### config.mk
export PLATFORM = asap7
export DESIGN_NAME = alu_issue_stage_flat
export DESIGN_NICKNAME = d
export VERILOG_FILES = /design/src/rtl/alu_issue_stage_if.sv /design/src/rtl/alu_issue_stage.sv /design/src/flat_wrapper.sv
export SDC_FILE = /design/constraint.sdc
export NUM_CORES = 1
export LEC_CHECK = 0
export ABC_AREA = 1
export BUFFER_PORTS_ARGS = -buffer_cell BUFx3_ASAP7_75t_R
export CAP_MARGIN = 20
export CELL_PAD_IN_SITES_DETAIL_PLACEMENT = 1
export CELL_PAD_IN_SITES_GLOBAL_PLACEMENT = 2
export CORE_UTILIZATION = 45
export CORNER = TC
export CTS_BUF_LIST = BUFx4_ASAP7_75t_R BUFx8_ASAP7_75t_R
export DETAILED_ROUTE_END_ITERATION = 7
export HOLD_SLACK_MARGIN = 15.0
export PLACE_DENSITY_LB_ADDON = 0.25
export SLEW_MARGIN = 20
export SYNTH_ARGS = -nofsm -noshare
export SYNTH_HDL_FRONTEND = slang
export SYNTH_SLANG_ARGS = --single-unit
### constraint.sdc
# times in ps, capacitances in fF
create_clock -name CLK -period 2360 [get_ports CLK]
set_input_delay 236 -clock CLK [delete_from_list [all_inputs] [get_ports CLK]]
set_output_delay 236 -clock CLK [all_outputs]
set_load 1 [all_outputs]
### src/rtl/alu_issue_stage_if.sv
// -----------------------------------------------------------------------------
// alu_issue_stage_if
//   Bundle of every handshake and data signal between the ALU issue stage and
//   its neighbours: the instruction source, the ALU writeback path, and the
//   ALU operand consumer.
//
//   Signals:
//     IN_VALID / IN_READY / IN_INSTR : instruction word handshake
//                                      ([15:12] op, [11:9] rd, [8:6] ra,
//                                       [5:3] rb, [2] sel, [1:0] ignored)
//     WB_EN / WB_ADDR / WB_DATA      : register-file writeback strobe
//     OUT_VALID / OUT_READY          : operand handshake towards the ALU
//     A, B, INST, SEL, OUT_DEST      : registered operand payload
//
//   Modports:
//     slave  : the issue stage itself
//     master : the environment (instruction source, ALU, writeback)
// -----------------------------------------------------------------------------
interface alu_issue_stage_if;
  logic               IN_VALID;
  logic               IN_READY;
  logic [15:0]        IN_INSTR;

  logic               WB_EN;
  logic [2:0]         WB_ADDR;
  logic [31:0]        WB_DATA;

  logic               OUT_VALID;
  logic               OUT_READY;
  logic signed [31:0] A;
  logic signed [31:0] B;
  logic [3:0]         INST;
  logic               SEL;
  logic [2:0]         OUT_DEST;

  modport slave (
    input  IN_VALID, IN_INSTR, WB_EN, WB_ADDR, WB_DATA, OUT_READY,
    output IN_READY, OUT_VALID, A, B, INST, SEL, OUT_DEST
  );

  modport master (
    output IN_VALID, IN_INSTR, WB_EN, WB_ADDR, WB_DATA, OUT_READY,
    input  IN_READY, OUT_VALID, A, B, INST, SEL, OUT_DEST
  );
endinterface : alu_issue_stage_if

### src/rtl/alu_issue_stage.sv
// -----------------------------------------------------------------------------
// alu_issue_stage
//   Operand-issue stage in front of a 32-bit combinational ALU. Accepts one
//   16-bit instruction per cycle, reads ra/rb from an 8-entry register file
//   (R0 hard-wired to zero), and presents registered A/B/INST/SEL/OUT_DEST to
//   the ALU. Results come back through the WB_* port. A per-register pending
//   bit (scoreboard) blocks issue of any instruction whose ra or rb still has
//   a result in flight.
//
//   Ports:
//     CLK  : rising-edge clock
//     RST  : asynchronous active-high reset
//     bus  : alu_issue_stage_if.slave (instruction, writeback, operand ports)
//
//   Parameters:
//     REG_RESET : reset value of R1..R7
//
//   Build option:
//     ALU_ISSUE_BYPASS_EN : when defined, a writeback in the same cycle as the
//       read forwards WB_DATA into the operand and masks that register's
//       pending bit, so a dependent instruction issues in the writeback cycle.
//       When undefined, the dependent instruction issues one cycle later.
// -----------------------------------------------------------------------------
module alu_issue_stage #(
  parameter logic [31:0] REG_RESET = 32'h0000_0000
) (
  input  logic              CLK,
  input  logic              RST,
  alu_issue_stage_if.slave  bus
);

  // ---------------------------------------------------------------------------
  // Instruction fields
  // ---------------------------------------------------------------------------
  logic [3:0] op_f;
  logic [2:0] rd_f;
  logic [2:0] ra_f;
  logic [2:0] rb_f;
  logic       sel_f;
  logic       unused_rsvd;

  assign op_f        = bus.IN_INSTR[15:12];
  assign rd_f        = bus.IN_INSTR[11:9];
  assign ra_f        = bus.IN_INSTR[8:6];
  assign rb_f        = bus.IN_INSTR[5:3];
  assign sel_f       = bus.IN_INSTR[2];
  assign unused_rsvd = ^bus.IN_INSTR[1:0];

  // ---------------------------------------------------------------------------
  // State
  // ---------------------------------------------------------------------------
  logic [31:0] regs_q [8];
  logic [31:0] regs_d [8];
  logic [7:0]  pend_q, pend_d;
  logic        out_valid_q, out_valid_d;
  logic [31:0] a_q, a_d;
  logic [31:0] b_q, b_d;
  logic [3:0]  inst_q, inst_d;
  logic        sel_q, sel_d;
  logic [2:0]  dest_q, dest_d;

  // ---------------------------------------------------------------------------
  // Operand read and hazard detection
  // ---------------------------------------------------------------------------
  logic [31:0] opa_val, opb_val;
  logic        blk_a, blk_b;
  logic        haz;
  logic        in_ready;
  logic        accept;

  // NOTE: every signal written here gets a default first, so no path through
  // the block leaves it unassigned and no latch is inferred.
  always_comb begin
    opa_val = regs_q[ra_f];
    opb_val = regs_q[rb_f];
    blk_a   = pend_q[ra_f];
    blk_b   = pend_q[rb_f];
`ifdef ALU_ISSUE_BYPASS_EN
    // R0 is excluded: a write to R0 is discarded, so it must not forward.
    if (bus.WB_EN && (bus.WB_ADDR == ra_f) && (ra_f != 3'd0)) begin
      opa_val = bus.WB_DATA;
      blk_a   = 1'b0;
    end
    if (bus.WB_EN && (bus.WB_ADDR == rb_f) && (rb_f != 3'd0)) begin
      opb_val = bus.WB_DATA;
      blk_b   = 1'b0;
    end
`endif
    // Both sources are always checked, even for opcodes that ignore B.
    haz = blk_a | blk_b;
  end

  assign in_ready = !haz && (!out_valid_q || bus.OUT_READY);
  assign accept   = bus.IN_VALID && in_ready;

  // ---------------------------------------------------------------------------
  // Next-state logic
  // ---------------------------------------------------------------------------
  always_comb begin
    regs_d      = regs_q;
    pend_d      = pend_q;
    out_valid_d = out_valid_q;
    a_d         = a_q;
    b_d         = b_q;
    inst_d      = inst_q;
    sel_d       = sel_q;
    dest_d      = dest_q;

    // Register file write; R0 stays zero.
    if (bus.WB_EN && (bus.WB_ADDR != 3'd0)) begin
      regs_d[bus.WB_ADDR] = bus.WB_DATA;
    end

    // Scoreboard: clear first, then set, so a same-cycle set of the same
    // register wins.
    if (bus.WB_EN) begin
      pend_d[bus.WB_ADDR] = 1'b0;
    end
    if (accept && (rd_f != 3'd0)) begin
      pend_d[rd_f] = 1'b1;
    end
    pend_d[0] = 1'b0;

    // Output register: load on accept, clear valid on drain, otherwise hold.
    if (accept) begin
      out_valid_d = 1'b1;
      a_d         = opa_val;
      b_d         = opb_val;
      inst_d      = op_f;
      sel_d       = sel_f;
      dest_d      = rd_f;
    end else if (bus.OUT_READY) begin
      out_valid_d = 1'b0;
    end
  end

  // ---------------------------------------------------------------------------
  // Sequential state
  // ---------------------------------------------------------------------------
  // NOTE: the register file is reset on purpose: R1..R7 must come up as
  // REG_RESET, and reset must restore them mid-operation, so it cannot be a
  // plain RAM without reset.
  always_ff @(posedge CLK or posedge RST) begin
    if (RST) begin
      for (int i = 0; i < 8; i++) begin
        regs_q[i] <= (i == 0) ? 32'h0 : REG_RESET;
      end
    end else begin
      regs_q <= regs_d;
    end
  end

  // NOTE: sequential state uses non-blocking assignments so every flop
  // samples its _d value from before the edge, independent of statement order.
  always_ff @(posedge CLK or posedge RST) begin
    if (RST) begin
      pend_q      <= '0;
      out_valid_q <= 1'b0;
      a_q         <= '0;
      b_q         <= '0;
      inst_q      <= '0;
      sel_q       <= 1'b0;
      dest_q      <= '0;
    end else begin
      pend_q      <= pend_d;
      out_valid_q <= out_valid_d;
      a_q         <= a_d;
      b_q         <= b_d;
      inst_q      <= inst_d;
      sel_q       <= sel_d;
      dest_q      <= dest_d;
    end
  end

  // ---------------------------------------------------------------------------
  // Outputs
  // ---------------------------------------------------------------------------
  assign bus.IN_READY  = in_ready;
  assign bus.OUT_VALID = out_valid_q;
  assign bus.A         = a_q;
  assign bus.B         = b_q;
  assign bus.INST      = inst_q;
  assign bus.SEL       = sel_q;
  assign bus.OUT_DEST  = dest_q;

endmodule : alu_issue_stage

### src/flat_wrapper.sv
// flat-port wrapper written by rule: the top's interface ports become plain ports
module alu_issue_stage_flat 
#(
  parameter logic [31:0] REG_RESET = 32'h0000_0000
)
  (CLK, RST, bus_IN_VALID, bus_IN_INSTR, bus_WB_EN, bus_WB_ADDR, bus_WB_DATA, bus_OUT_READY, bus_IN_READY, bus_OUT_VALID, bus_A, bus_B, bus_INST, bus_SEL, bus_OUT_DEST);
  alu_issue_stage_if bus_i ();
  input  logic CLK;
  input  logic RST;
  input wire logic [$bits(bus_i.IN_VALID)-1:0] bus_IN_VALID;
  input wire logic [$bits(bus_i.IN_INSTR)-1:0] bus_IN_INSTR;
  input wire logic [$bits(bus_i.WB_EN)-1:0] bus_WB_EN;
  input wire logic [$bits(bus_i.WB_ADDR)-1:0] bus_WB_ADDR;
  input wire logic [$bits(bus_i.WB_DATA)-1:0] bus_WB_DATA;
  input wire logic [$bits(bus_i.OUT_READY)-1:0] bus_OUT_READY;
  output wire logic [$bits(bus_i.IN_READY)-1:0] bus_IN_READY;
  output wire logic [$bits(bus_i.OUT_VALID)-1:0] bus_OUT_VALID;
  output wire logic [$bits(bus_i.A)-1:0] bus_A;
  output wire logic [$bits(bus_i.B)-1:0] bus_B;
  output wire logic [$bits(bus_i.INST)-1:0] bus_INST;
  output wire logic [$bits(bus_i.SEL)-1:0] bus_SEL;
  output wire logic [$bits(bus_i.OUT_DEST)-1:0] bus_OUT_DEST;
  assign bus_i.IN_VALID = bus_IN_VALID;
  assign bus_i.IN_INSTR = bus_IN_INSTR;
  assign bus_i.WB_EN = bus_WB_EN;
  assign bus_i.WB_ADDR = bus_WB_ADDR;
  assign bus_i.WB_DATA = bus_WB_DATA;
  assign bus_i.OUT_READY = bus_OUT_READY;
  assign bus_IN_READY = bus_i.IN_READY;
  assign bus_OUT_VALID = bus_i.OUT_VALID;
  assign bus_A = bus_i.A;
  assign bus_B = bus_i.B;
  assign bus_INST = bus_i.INST;
  assign bus_SEL = bus_i.SEL;
  assign bus_OUT_DEST = bus_i.OUT_DEST;
  alu_issue_stage #(.REG_RESET(REG_RESET)) u_core (.CLK(CLK), .RST(RST), .bus(bus_i));
endmodule
== After elaboration in Yosys (flattened, before gate mapping) ==
Index checks and enable logic that the tools add are counted.
Word-level totals
  latch bits: 0
  word-level logic and storage cells: 66
  input port bits: 56
  RAM bits: 0
  register bits after elaboration: 336
  output and inout port bits: 74
  memory bits (read-only): 0
  memories kept: 0
Cells by class
  reductions and logical operators: 13
  add/subtract/negate cells: 0
  shift operators: 0
  multipliers: 0
  bitwise operators: 7
  magnitude comparators: 10
  mux-type cells: 21
  equal/unequal tests: 0
  div/mod/pow operators: 0
Operator list (count)
  256-bit bitwise mux: 1
  32-bit binary-select mux with 3-bit select: 2
  32-bit 2-to-1 mux: 5
  32-bit demux with 3-bit select: 1
  3-bit by 4-bit less-than comparator with 1-bit output, second input constant: 4
  8-bit 2-to-1 mux: 2
  4-bit greater-or-equal comparator, second input constant: 3
  3-bit inverter with 4-bit output: 3
  8-bit AND: 1
  8-bit inverter: 1
  8-bit bitwise OR: 1
  1-bit logical AND: 7
  1-bit binary-select mux with 3-bit select: 2
  1-bit demux with 3-bit select: 2
  3-bit by 1-bit greater-or-equal comparator with 1-bit output, second input constant: 2
  1-bit 2-to-1 mux: 6
  3-bit nonzero test: 2
  4-bit by 1-bit less-than comparator with 1-bit output, second input constant: 1
  1-bit logical NOT: 2
  2-bit nonzero test: 1
  1-bit logical OR: 1
  1-bit bitwise OR: 1

== Logic depth before layout (Yosys ltp) ==
Gate-level depths: netlist (run 1).
  depth after elaboration: 9
  mapped depth: 10
  gate-level depth less buffers: 9

== Worst setup path after synthesis (run 1) ==
Ideal clock, no wire load.
  path kind: input port to output port
  start: input port bus_IN_INSTR[8]
  end: output port bus_IN_READY
  arrival time: 373.9 ps
  stages: 6
  setup slack: 1750.1 ps
  cell sequence: BUFx2 INVx1 OAI21x1 NAND2x1 NOR2x2 BUFx3
Between the ends
  longest elaborated chain between the ends: 5
Ends and longest elaborated chain
  start: declaration: line flat_wrapper.sv:11  | input wire logic [$bits(bus_i.IN_INSTR)-1:0] bus_IN_INSTR;
  1-bit binary-select mux with 3-bit select: line alu_issue_stage.sv:76  | blk_a = pend_q[ra_f];
  1-bit 2-to-1 mux (implied by the code): line alu_issue_stage.sv:76
  1-bit bitwise OR: line alu_issue_stage.sv:90  | haz = blk_a | blk_b;
  1-bit logical NOT: line alu_issue_stage.sv:93  | assign in_ready = !haz && (!out_valid_q || bus.OUT_READY);
  1-bit logical AND: line alu_issue_stage.sv:93
  end: declaration: line flat_wrapper.sv:16  | output wire logic [$bits(bus_i.IN_READY)-1:0] bus_IN_READY;
Every way passes these cells. The select of a mux whose other input is x is not followed.

== Worst setup path after layout (run 1) ==
  start: input port bus_IN_INSTR[3]
  end: output port bus_IN_READY
Between the ends
  longest elaborated chain between the ends: 5
Ends and longest elaborated chain
  1-bit binary-select mux with 3-bit select: line alu_issue_stage.sv:77  | blk_b = pend_q[rb_f];
  1-bit 2-to-1 mux (implied by the code): line alu_issue_stage.sv:77
  1-bit bitwise OR: line alu_issue_stage.sv:90
  1-bit logical NOT: line alu_issue_stage.sv:93
  1-bit logical AND: line alu_issue_stage.sv:93
Every way passes these cells. The select of a mux whose other input is x is not followed.

==> results of run 1 <==
[layout by cell type (no fill, tap or decap), types with 5 or more instances in the layout]
master | Yosys | final
DFFASRHQNx1 | 304 | 304
TIEHIx1 | 1 | 304
NOR2x1 | 296 | 296
AO21x1 | 290 | 290
INVx1 | 287 | 285
OA21x2 | 256 | 256
AOI21x1 | 145 | 145
BUFx3 | 3 | 145
OAI21x1 | 77 | 77
NAND2x1 | 75 | 75
OR3x1 | 75 | 75
OA211x2 | 64 | 64
BUFx8 | 0 | 53
BUFx4 | 0 | 15
AND3x1 | 5 | 5
[kinds of logic (layout without fill, tap and decap cells)]
group / after synthesis / after routing / share of synthesized area, %
compound gates: 833 / 833 / 31.8
simple gates: 461 / 461 / 15.2
buf+inv: 454 / 514 / 9.90
flops: 304 / 304 / 43.1
other cells: 1 / 304 / 0.0164
[how the worst max path moves through the flow]
stage | from | to
after floorplan | RST | u_core.bus.A[0]
after global placement | bus_IN_INSTR[3] | bus_IN_READY
after detailed placement | bus_IN_INSTR[3] | bus_IN_READY
after CTS | bus_IN_INSTR[3] | bus_IN_READY
after global routing | bus_IN_INSTR[3] | bus_IN_READY
final | bus_IN_INSTR[3] | bus_IN_READY
[per-layer routing]
metal  track usage, %  up-vias  wire length [µm]
M4               2.27      143               583
M7                  0        -                 0
M5               2.18        0               158
M2               27.4    11535              2640
M1                  -     7075                 -
M6                  0        0                 0
M3               25.3     1046              3450
[sequential cells by signal (all words and copies together) (netlist names)]
register,flops
u_core.bus.A,32
u_core.regs_q,224
u_core.bus.B,32
u_core.bus.SEL,1
u_core.bus.OUT_VALID,1
u_core.pend_q,7
u_core.bus.INST,4
u_core.bus.OUT_DEST,3
[cell type report]
type | instances | area, µm²
well taps | 180 | 5.25
fillers | 4077 | 294
tie cells | 304 | 13.3
flip-flops and latches | 304 | 115
inverters | 292 | 13.0
repair buffers | 151 | 14.1
clock buffers | 68 | 10.8
multi-input cells | 1294 | 126
clock inverters | 3 | 0.452
[power groups by stage]
stage	combinational (mW)	clock [mW]	sequential, mW
2_1_floorplan	0.151	0	0.212
3_3_place_gp	0.189	0	0.212
3_5_place_dp	0.191	0	0.212
4_1_cts	0.192	0.147	0.210
5_1_grt	0.203	0.152	0.212
6_report	0.192	0.145	0.209
==> metrics.md, run 1 <==
| Metric | Value |
|---|---|
| Sequential power share | `38.3%` |
| P_leak | `192 nW` |
| Slowest stage delay, CP | `112 ps` |
| Cells on worst reg2reg path | `9` |
| Congestion Overflow GR | `0` |
| P_sw | `0.182 mW` |
| Die Y | `26.4 µm` |
| Placed cell areas | `286 µm²` |
| Worst min path class | `reg -> reg` |
| Setup tns final | `0 ps` |
| Most used cell, CP | `BUFx3` |
| Horiz. Die Dim | `26.4 µm` |
| Fin. Hold Viols | `0` |
| Worst vdd ir | `0.401 mV` |
| Post-route ant nets | `0` |
| FMAX | `1120 MHz` |
| Via Count | `19799` |
| Yosys top cell area share | `43.1%` |
| Yosys cell types | `27` |
| WHS Path Cells | `1` |
| Worst reg2reg setup slack | `1838 ps` |
| Number of global-route vias before repair | `18646` |
| Post-layout util | `50.3%` |
| Slew headroom | `-25.9%` |
| Sequential element share of the synthesized area | `43.1%` |
| Post-cts resize count | `0` |
| Port Buf Inserts | `127` |
| Drt pass-1 iters | `4` |
| H-tree depth | `2` |
| Final instance area | `298 µm²` |
| Tcrit/Tclk final | `38.0%` |
| Switch share | `33.4%` |
| Combinational power share | `35.1%` |
| Power Density | `1830 nW/µm²` |
| Fraction of layout cells with a size suffix above 1 | `23.1%` |
| Final wirelength | `6840 µm` |
| Worst Setup Path Type | `in -> out` |
| Core ar. | `592 µm²` |
| Tmin final | `897 ps` |
| Synth warn | `1` |
| Drt drc | `0` |
| Post-Syn Area per Cell | `0.130 µm²` |
| Drt initial violations | `383` |
| Hold-fix buffers, CTS | `0` |
| Dominant cells by area after synthesis | `DFFASRHQNx1 (43%), OA21x2 (9.8%), NOR2x1 (9.7%)` |
| # setup viols final | `0` |
| DP Worst Slack | `1479 ps` |
| P_int | `0.364 mW` |
| Skew final | `5.99 ps` |
| Largest net degree at the start of global routing | `113` |
| R2r endpoint | `u_core.bus.B[15]` |
| CP Launch Type | `primary input` |
| Placer Congestion | `0.538` |
| Setup bufs post-CTS | `0` |
| Root buf cell | `BUFx8` |
| Post-Syn Instances | `2053` |
| Slew @ Worst Pin | `403 ps` |
| Number of vias per cell | `7.63` |
| Final non-filler cell total | `2596` |
| Syn-to-layout area delta | `11.4%` |
| Antenna diode count | `0` |
| Hold WS | `56.7 ps` |
| CP Cell Sequence | `BUFx3 > INVx2 > NAND2x1 > AOI21x1 > NOR2x1 > OAI21x1 > NOR2x2 > BUFx3` |
| Status | `finished, violations left` |
| Kind of cell adding the most delay to the critical path | `buffers and inverters` |
| RSZ-0062 raised after global routing | `false` |
| Slew Viols, Final | `37` |
| Critical Path RT | `2124 ps` |
| Levels on crit path | `8` |
| Synthesis-stage register bit count | `304` |
| Layout net count | `2444` |
| Tot Pwr | `0.546 mW` |
| First-pass GRT wire length | `10400 µm` |
| Critical Path Fanout Max | `50` |
| Num CTS Buffers | `41` |
| Hold Crit Start | `u_core.bus.OUT_DEST[0]` |
| Total track usage | `11.8%` |
| Commonest cells post-synth | `DFFASRHQNx1 (304), NOR2x1 (296), AO21x1 (290)` |
| Starting Density | `45.2%` |
| CP arrival | `661 ps` |
| Clock power frac | `26.6%` |
| Crit path capture type | `output pin` |
| Yosys top cell by area | `DFFASRHQNx1` |
| Wire per inst | `2.63 µm` |
| Area of the mapped netlist | `267 µm²` |
| Max-cap violations | `0` |
| Hold EP | `u_core.bus.OUT_DEST[0]` |
| FFs w/ async S/R, synth | `100%` |
| Die Area | `696 µm²` |
| Placed Cells | `2523` |
| Slowest stage cell, crit path | `INVx2` |
| Clock sinks | `304` |
| CTS clk-pin slew, worst paths | `14 ps` |
| CTS tree | `built` |
| R2R Path Start | `u_core.pend_q[6]` |
| Most frequent cell after synthesis | `DFFASRHQNx1` |
| CP bufs+invs | `3` |
| Failing checks | `slew limit` |
| Detailed Place HPWL | `3860 µm` |
| Post-route worst setup slack | `1463 ps` |
| I/O pin total | `130` |
| Post-synth top flop | `DFFASRHQNx1` |
| Cell Rows | `90` |
| CTS Buffer Depth | `3` |
| Clk Latency, worst-skew pair | `85 ps` |
Note: power is estimated with default switching activity, not from simulation.
==> inputs of run 2 (changes only) <==
Settings changed: ABC_AREA 1 to 0, CORE_UTILIZATION 45 to 43.
Clock period 2360 ps to 870 ps, I/O delays scaled along.
==> metrics.md, run 2 <==
| Metric | Value |
|---|---|
| Commonest cells after routing, fill and taps aside | `NAND2x1 (364), DFFASRHQNx1 (304), TIEHIx1 (304)` |
| Synth warn | `1` |
| Clock sinks | `304` |
| Tcrit/Tclk final | `76.3%` |
| Commonest cells post-synth | `NAND2x1 (364), DFFASRHQNx1 (304), OA21x2 (236)` |
| Starting Density | `43.7%` |
| Post-Syn Area per Cell | `0.140 µm²` |
| Drt pass-1 iters | `4` |
| Placer Congestion | `0.544` |
| Worst vdd ir | `1.23 mV` |
| Die Area | `724 µm²` |
| CTS tree | `built` |
| Critical Path Fanout Max | `67` |
| Most frequent cell after synthesis | `NAND2x1` |
| Detailed Place HPWL | `3770 µm` |
| First-pass GRT wire length | `10100 µm` |
| Placed Cells | `2370` |
| Max-cap violations | `0` |
| Final wirelength | `6720 µm` |
| Syn-to-layout area delta | `10.8%` |
| Tmin final | `663 ps` |
| CTS Buffer Depth | `3` |
| H-tree depth | `2` |
| Power Density | `5010 nW/µm²` |
| Num CTS Buffers | `40` |
| Setup bufs post-CTS | `0` |
| Drt initial violations | `456` |
| Placed cell areas | `284 µm²` |
| Post-layout util | `48.4%` |
| Largest reg by FF count | `u_core.regs_q` |
| P_leak | `190 nW` |
| Synthesis-stage register bit count | `304` |
| Post-synth top flop | `DFFASRHQNx1` |
| P_sw | `0.446 mW` |
| CTS clk-pin slew, worst paths | `14 ps` |
| Drt drc | `0` |
| Layout net count | `2288` |
| Commonest non-fill, non-tap cell in the layout | `NAND2x1` |
| FMAX | `1510 MHz` |
| Post-Syn Instances | `1904` |
| Root buf cell | `BUFx8` |
| Final non-filler cell total | `2440` |
| Sequential element share of the synthesized area | `43.2%` |
| FFs w/ async S/R, synth | `100%` |
| Fin. Hold Viols | `0` |
| Worst min path class | `in -> reg` |
| Clk Latency, worst-skew pair | `84 ps` |
| Clock power frac | `25.5%` |
| Core ar. | `610 µm²` |
| Port Buf Inserts | `127` |
| Combinational power share | `34.7%` |
| Die Y | `26.9 µm` |
| Wire per inst | `2.75 µm` |
| Yosys cell types | `25` |
| I/O pin total | `130` |
| Slew headroom | `18.1%` |
| RSZ-0062 raised after global routing | `false` |
| Worst Setup Path Type | `in -> out` |
| Largest net degree at the start of global routing | `146` |
| Total track usage | `11.0%` |
| Slew @ Worst Pin | `262 ps` |
| # setup viols final | `0` |
| Post-route ant nets | `0` |
| Hold-fix buffers, CTS | `1` |
| Number of global-route vias before repair | `17452` |
| Setup tns final | `0 ps` |
| Status | `complete, no violations` |
| Final instance area | `296 µm²` |
| Multi-input gate area | `128 µm²` |
| Yosys top cell area share | `43.2%` |
| Slew Viols, Final | `0` |
| Skew final | `4.74 ps` |
| Dominant cells by area after synthesis | `DFFASRHQNx1 (43%), NAND2x1 (12%), OA21x2 (9.0%)` |
| Max FFs per register | `224` |
| Number of vias per cell | `7.74` |
| Post-cts resize count | `0` |
| Crit path capture type | `output pin` |
| Switch share | `30.1%` |
| Yosys top cell by area | `DFFASRHQNx1` |
| Register area | `115 µm²` |
| Area of the mapped netlist | `267 µm²` |
| Fraction of layout cells with a size suffix above 1 | `34.8%` |
| Via Count | `18894` |
| Cell Rows | `91` |
| Critical Path RT | `783 ps` |
| CP Launch Type | `primary input` |
| P_int | `1.03 mW` |
| Congestion Overflow GR | `0` |
| Horiz. Die Dim | `26.9 µm` |
| Antenna diode count | `0` |
| CP arrival | `576 ps` |
| Filler instances | `3982` |
| Sequential power share | `39.8%` |
-- run 2: cell count changes after synthesis, sizes merged, moves of 72 or more --
cell / delta
NAND2: +288
NOR2: -233
AO21: -161
AOI21: -145
OAI21: -76
INV: -72
-- run 2: area by class of cell --
| class | count | area share (%) |
|---|---|---|
| Sequential cell | 304 | 39.0 |
| Multi-Input combinational cell | 1214 | 43.2 |
| Clock buffer | 61 | 3.44 |
| Clock inverter | 7 | 0.143 |
| Tap cell | 182 | 1.80 |
| Timing Repair Buffer | 148 | 4.65 |
| Tie cell | 304 | 4.50 |
| Inverter | 220 | 3.30 |
-- run 2: worst max-delay path: stages --
cell and delay [ps]:
BUFx3 81, INVx1 77, NAND2x1 31, OA222x2 119, BUFx3 100, AOI211x1 27, BUFx3 26
-- run 2: metal layers --
metal	track usage, %	wire [µm]	vias up
M1	-	-	6771
M2	27.5	2830	11132
M3	22.4	3270	866
M4	1.95	503	125
M5	1.63	124	0
M6	0	0	0
M7	0	0	-
-- run 2: worst paths after layout --
path | start | slack (ps) | depth (start not counted) | to
worst max-delay path | bus_IN_INSTR[4] | 207 | 7 | bus_IN_READY
worst min-delay path | bus_WB_DATA[23] | 32 | 2 | u_core.regs_q[151]
worst max register to register | u_core.pend_q[3] | 354 | 6 | u_core.bus.B[19]
worst min register to register | u_core.regs_q[103] | 70 | 2 | u_core.regs_q[103]
max in group asynchronous | RST | 647 | 4 | u_core.regs_q[223]
min in group asynchronous | RST | 33 | 3 | u_core.regs_q[46]
-- run 2: power by group through the flow --
stage / clock, mW / sequential [mW] / combinational [mW]
after global routing: 0.397 / 0.595 / 0.540
after global placement: 0 / 0.596 / 0.507
after floorplan: 0 / 0.593 / 0.412
after detailed placement: 0 / 0.598 / 0.513
after CTS: 0.382 / 0.590 / 0.515
final: 0.378 / 0.589 / 0.514
-- run 2: per-stage QoR --
| step | total power, mW | hold slack [ps] | worst slack (ps) |
|---|---|---|---|
| 2_1_floorplan | 1.01 | 68.8 | 370 |
| 3_3_place_gp | 1.10 | 70.6 | 191 |
| 3_5_place_dp | 1.11 | 70.2 | 186 |
| 4_1_cts | 1.49 | 26.1 | 217 |
| 5_1_grt | 1.53 | 24.3 | 190 |
| 6_report | 1.48 | 32.0 | 207 |
-- run 2: logic make-up after synthesis --
kind of cell | Yosys count | share of synthesized area (%)
flip-flops | 304 | 43.2
AND/OR/NAND/NOR | 578 | 19.1
buffers and inverters | 385 | 8.97
AO/OA/AOI/OAI | 636 | 28.7
other | 1 | 0.0164
==> inputs of run 3 (changes only) <==
Clock period 870 ps to 624 ps, I/O delays scaled along.
==> metrics.md, run 3 (synthesis gave the netlist of run 2 again) <==
| Metric | Value |
|---|---|
| Largest net degree at the start of global routing | `142` |
| Worst reg2reg setup slack | `275 ps` |
| Fin. Hold Viols | `0` |
| Slew headroom | `22.9%` |
| Port Buf Inserts | `127` |
| Fraction of layout cells with a size suffix above 1 | `36.2%` |
| CP Launch Type | `primary input` |
| Setup tns final | `0 ps` |
| Worst min path class | `in -> reg` |
| Status | `complete, no violations` |
| Antenna diode count | `0` |
| Congestion Overflow GR | `0` |
| Largest reg by FF count | `u_core.regs_q` |
| Tcrit/Tclk final | `70.4%` |
| Drt initial violations | `430` |
| Slowest stage cell, crit path | `BUFx6f` |
| Total track usage | `10.9%` |
| Number of vias per cell | `7.73` |
| Kind of cell adding the most delay to the critical path | `buffers and inverters` |
| Clock sinks | `304` |
| Worst vdd ir | `1.90 mV` |
| First-pass GRT wire length | `9980 µm` |
| Commonest cells after routing, fill and taps aside | `NAND2x1 (364), DFFASRHQNx1 (304), TIEHIx1 (304)` |
| CTS clk-pin slew, worst paths | `15 ps` |
| CTS tree | `built` |
| # setup viols final | `0` |
| Placer Congestion | `0.545` |
| Tmin final | `439 ps` |
| Num CTS Buffers | `40` |
| Cells on worst reg2reg path | `6` |
| Hold-fix buffers, CTS | `36` |
| R2R Path Start | `u_core.pend_q[3]` |
| Critical Path RT | `562 ps` |
| Multi-input gate area | `128 µm²` |
| Core ar. | `610 µm²` |
| Max FFs per register | `224` |
| CTS Buffer Depth | `3` |
| Skew final | `4.54 ps` |
| R2r endpoint | `u_core.bus.B[18]` |
| Most used cell, CP | `BUFx3` |
| H-tree depth | `2` |
| Hold Crit Start | `bus_IN_INSTR[12]` |
| Worst Setup Path Type | `in -> out` |
| Hold EP | `u_core.bus.INST[0]` |
| I/O pin total | `130` |
| Root buf cell | `BUFx8` |
| Final wirelength | `6660 µm` |
| Setup bufs post-CTS | `0` |
| Syn-to-layout area delta | `12.7%` |
| Layout net count | `2333` |
| Slew Viols, Final | `0` |
| Critical Path Fanout Max | `73` |
| Detailed Place HPWL | `3780 µm` |
| Drt pass-1 iters | `4` |
| Horiz. Die Dim | `26.9 µm` |
| Register area | `115 µm²` |
| Crit path capture type | `output pin` |
| Die Area | `724 µm²` |
| Tot Pwr | `2.08 mW` |
| Power Density | `6920 nW/µm²` |
| Levels on crit path | `7` |
| Drt drc | `0` |
| Starting Density | `43.7%` |
| CP Cell Sequence | `BUFx3 > BUFx3 > NAND2x1 > OA222x2 > BUFx6f > AOI211x1 > BUFx3` |
| Die Y | `26.9 µm` |
| RSZ-0062 raised after global routing | `false` |
| WHS Path Cells | `3` |
| CP bufs+invs | `4` |
| Max-cap violations | `0` |
| FMAX | `2280 MHz` |
| Post-cts resize count | `0` |
| P_leak | `198 nW` |
| Clk Latency, worst-skew pair | `84 ps` |
| Via Count | `19238` |
| Slew @ Worst Pin | `247 ps` |
| Number of global-route vias before repair | `17495` |
| Slowest stage delay, CP | `63 ps` |
| Cell Rows | `91` |
| Filler instances | `4032` |
| Post-route ant nets | `0` |
| CP arrival | `377 ps` |
| Commonest non-fill, non-tap cell in the layout | `NAND2x1` |
| Wire per inst | `2.68 µm` |
-- run 3: metal layers --
metal,share of wire [%],GRT usage [%],up-vias,wire [µm]
M6,0,0,0,0
M3,47,21.3,991,3110
M5,1.7,1.49,0,110
M2,42,28.1,11271,2830
M1,-,-,6864,-
M4,9.2,2.31,112,610
M7,0,0,-,0
-- run 3: power breakdown --
group | internal (mW) | switching, mW
combinational | 0.410 | 0.310
clock | 0.327 | 0.213
sequential | 0.724 | 0.0969
total | 1.46 | 0.620
-- run 3: worst register-to-register path, delay by kind of cell, from the launching register on --
kind	cells	stage delay (ps)
flip-flops	1	68
AND/OR/NAND/NOR	2	70
buffers and inverters	1	57
AO/OA/AOI/OAI	3	136
-- run 3: worst max path at each step --
stage / from / end
5_1_grt: u_core.pend_q[3] / bus_IN_READY
2_1_floorplan: RST / u_core.bus.A[0]
3_5_place_dp: bus_IN_INSTR[4] / bus_IN_READY
6_report: bus_IN_INSTR[4] / bus_IN_READY
4_1_cts: u_core.pend_q[3] / bus_IN_READY
3_3_place_gp: bus_IN_INSTR[4] / bus_IN_READY
-- run 3: metrics by stage --
| step | util [%] | std cells | instance area, µm² | worst slack (ps) | hold slack (ps) |
|---|---|---|---|---|---|
| after floorplan | - | 2207 | 280 | 149 | 68.8 |
| after global placement | 46.8 | 2375 | 285 | 188 | 70.5 |
| after detailed placement | 46.8 | 2375 | 285 | 186 | 70.3 |
| after CTS | 49.0 | 2482 | 299 | 185 | 17.0 |
| after global routing | 49.3 | 2488 | 301 | 175 | 15.8 |
| final | 49.3 | 2488 | 301 | 185 | 22.6 |
-- run 3: final cells by class --
class	count	area share, %
multi-input cells	1214	42.4
flip-flops and latches	304	38.3
repair buffers	193	6.13
tie cells	304	4.42
clock buffers	66	3.55
inverters	220	3.24
well taps	182	1.77
clock inverters	5	0.107
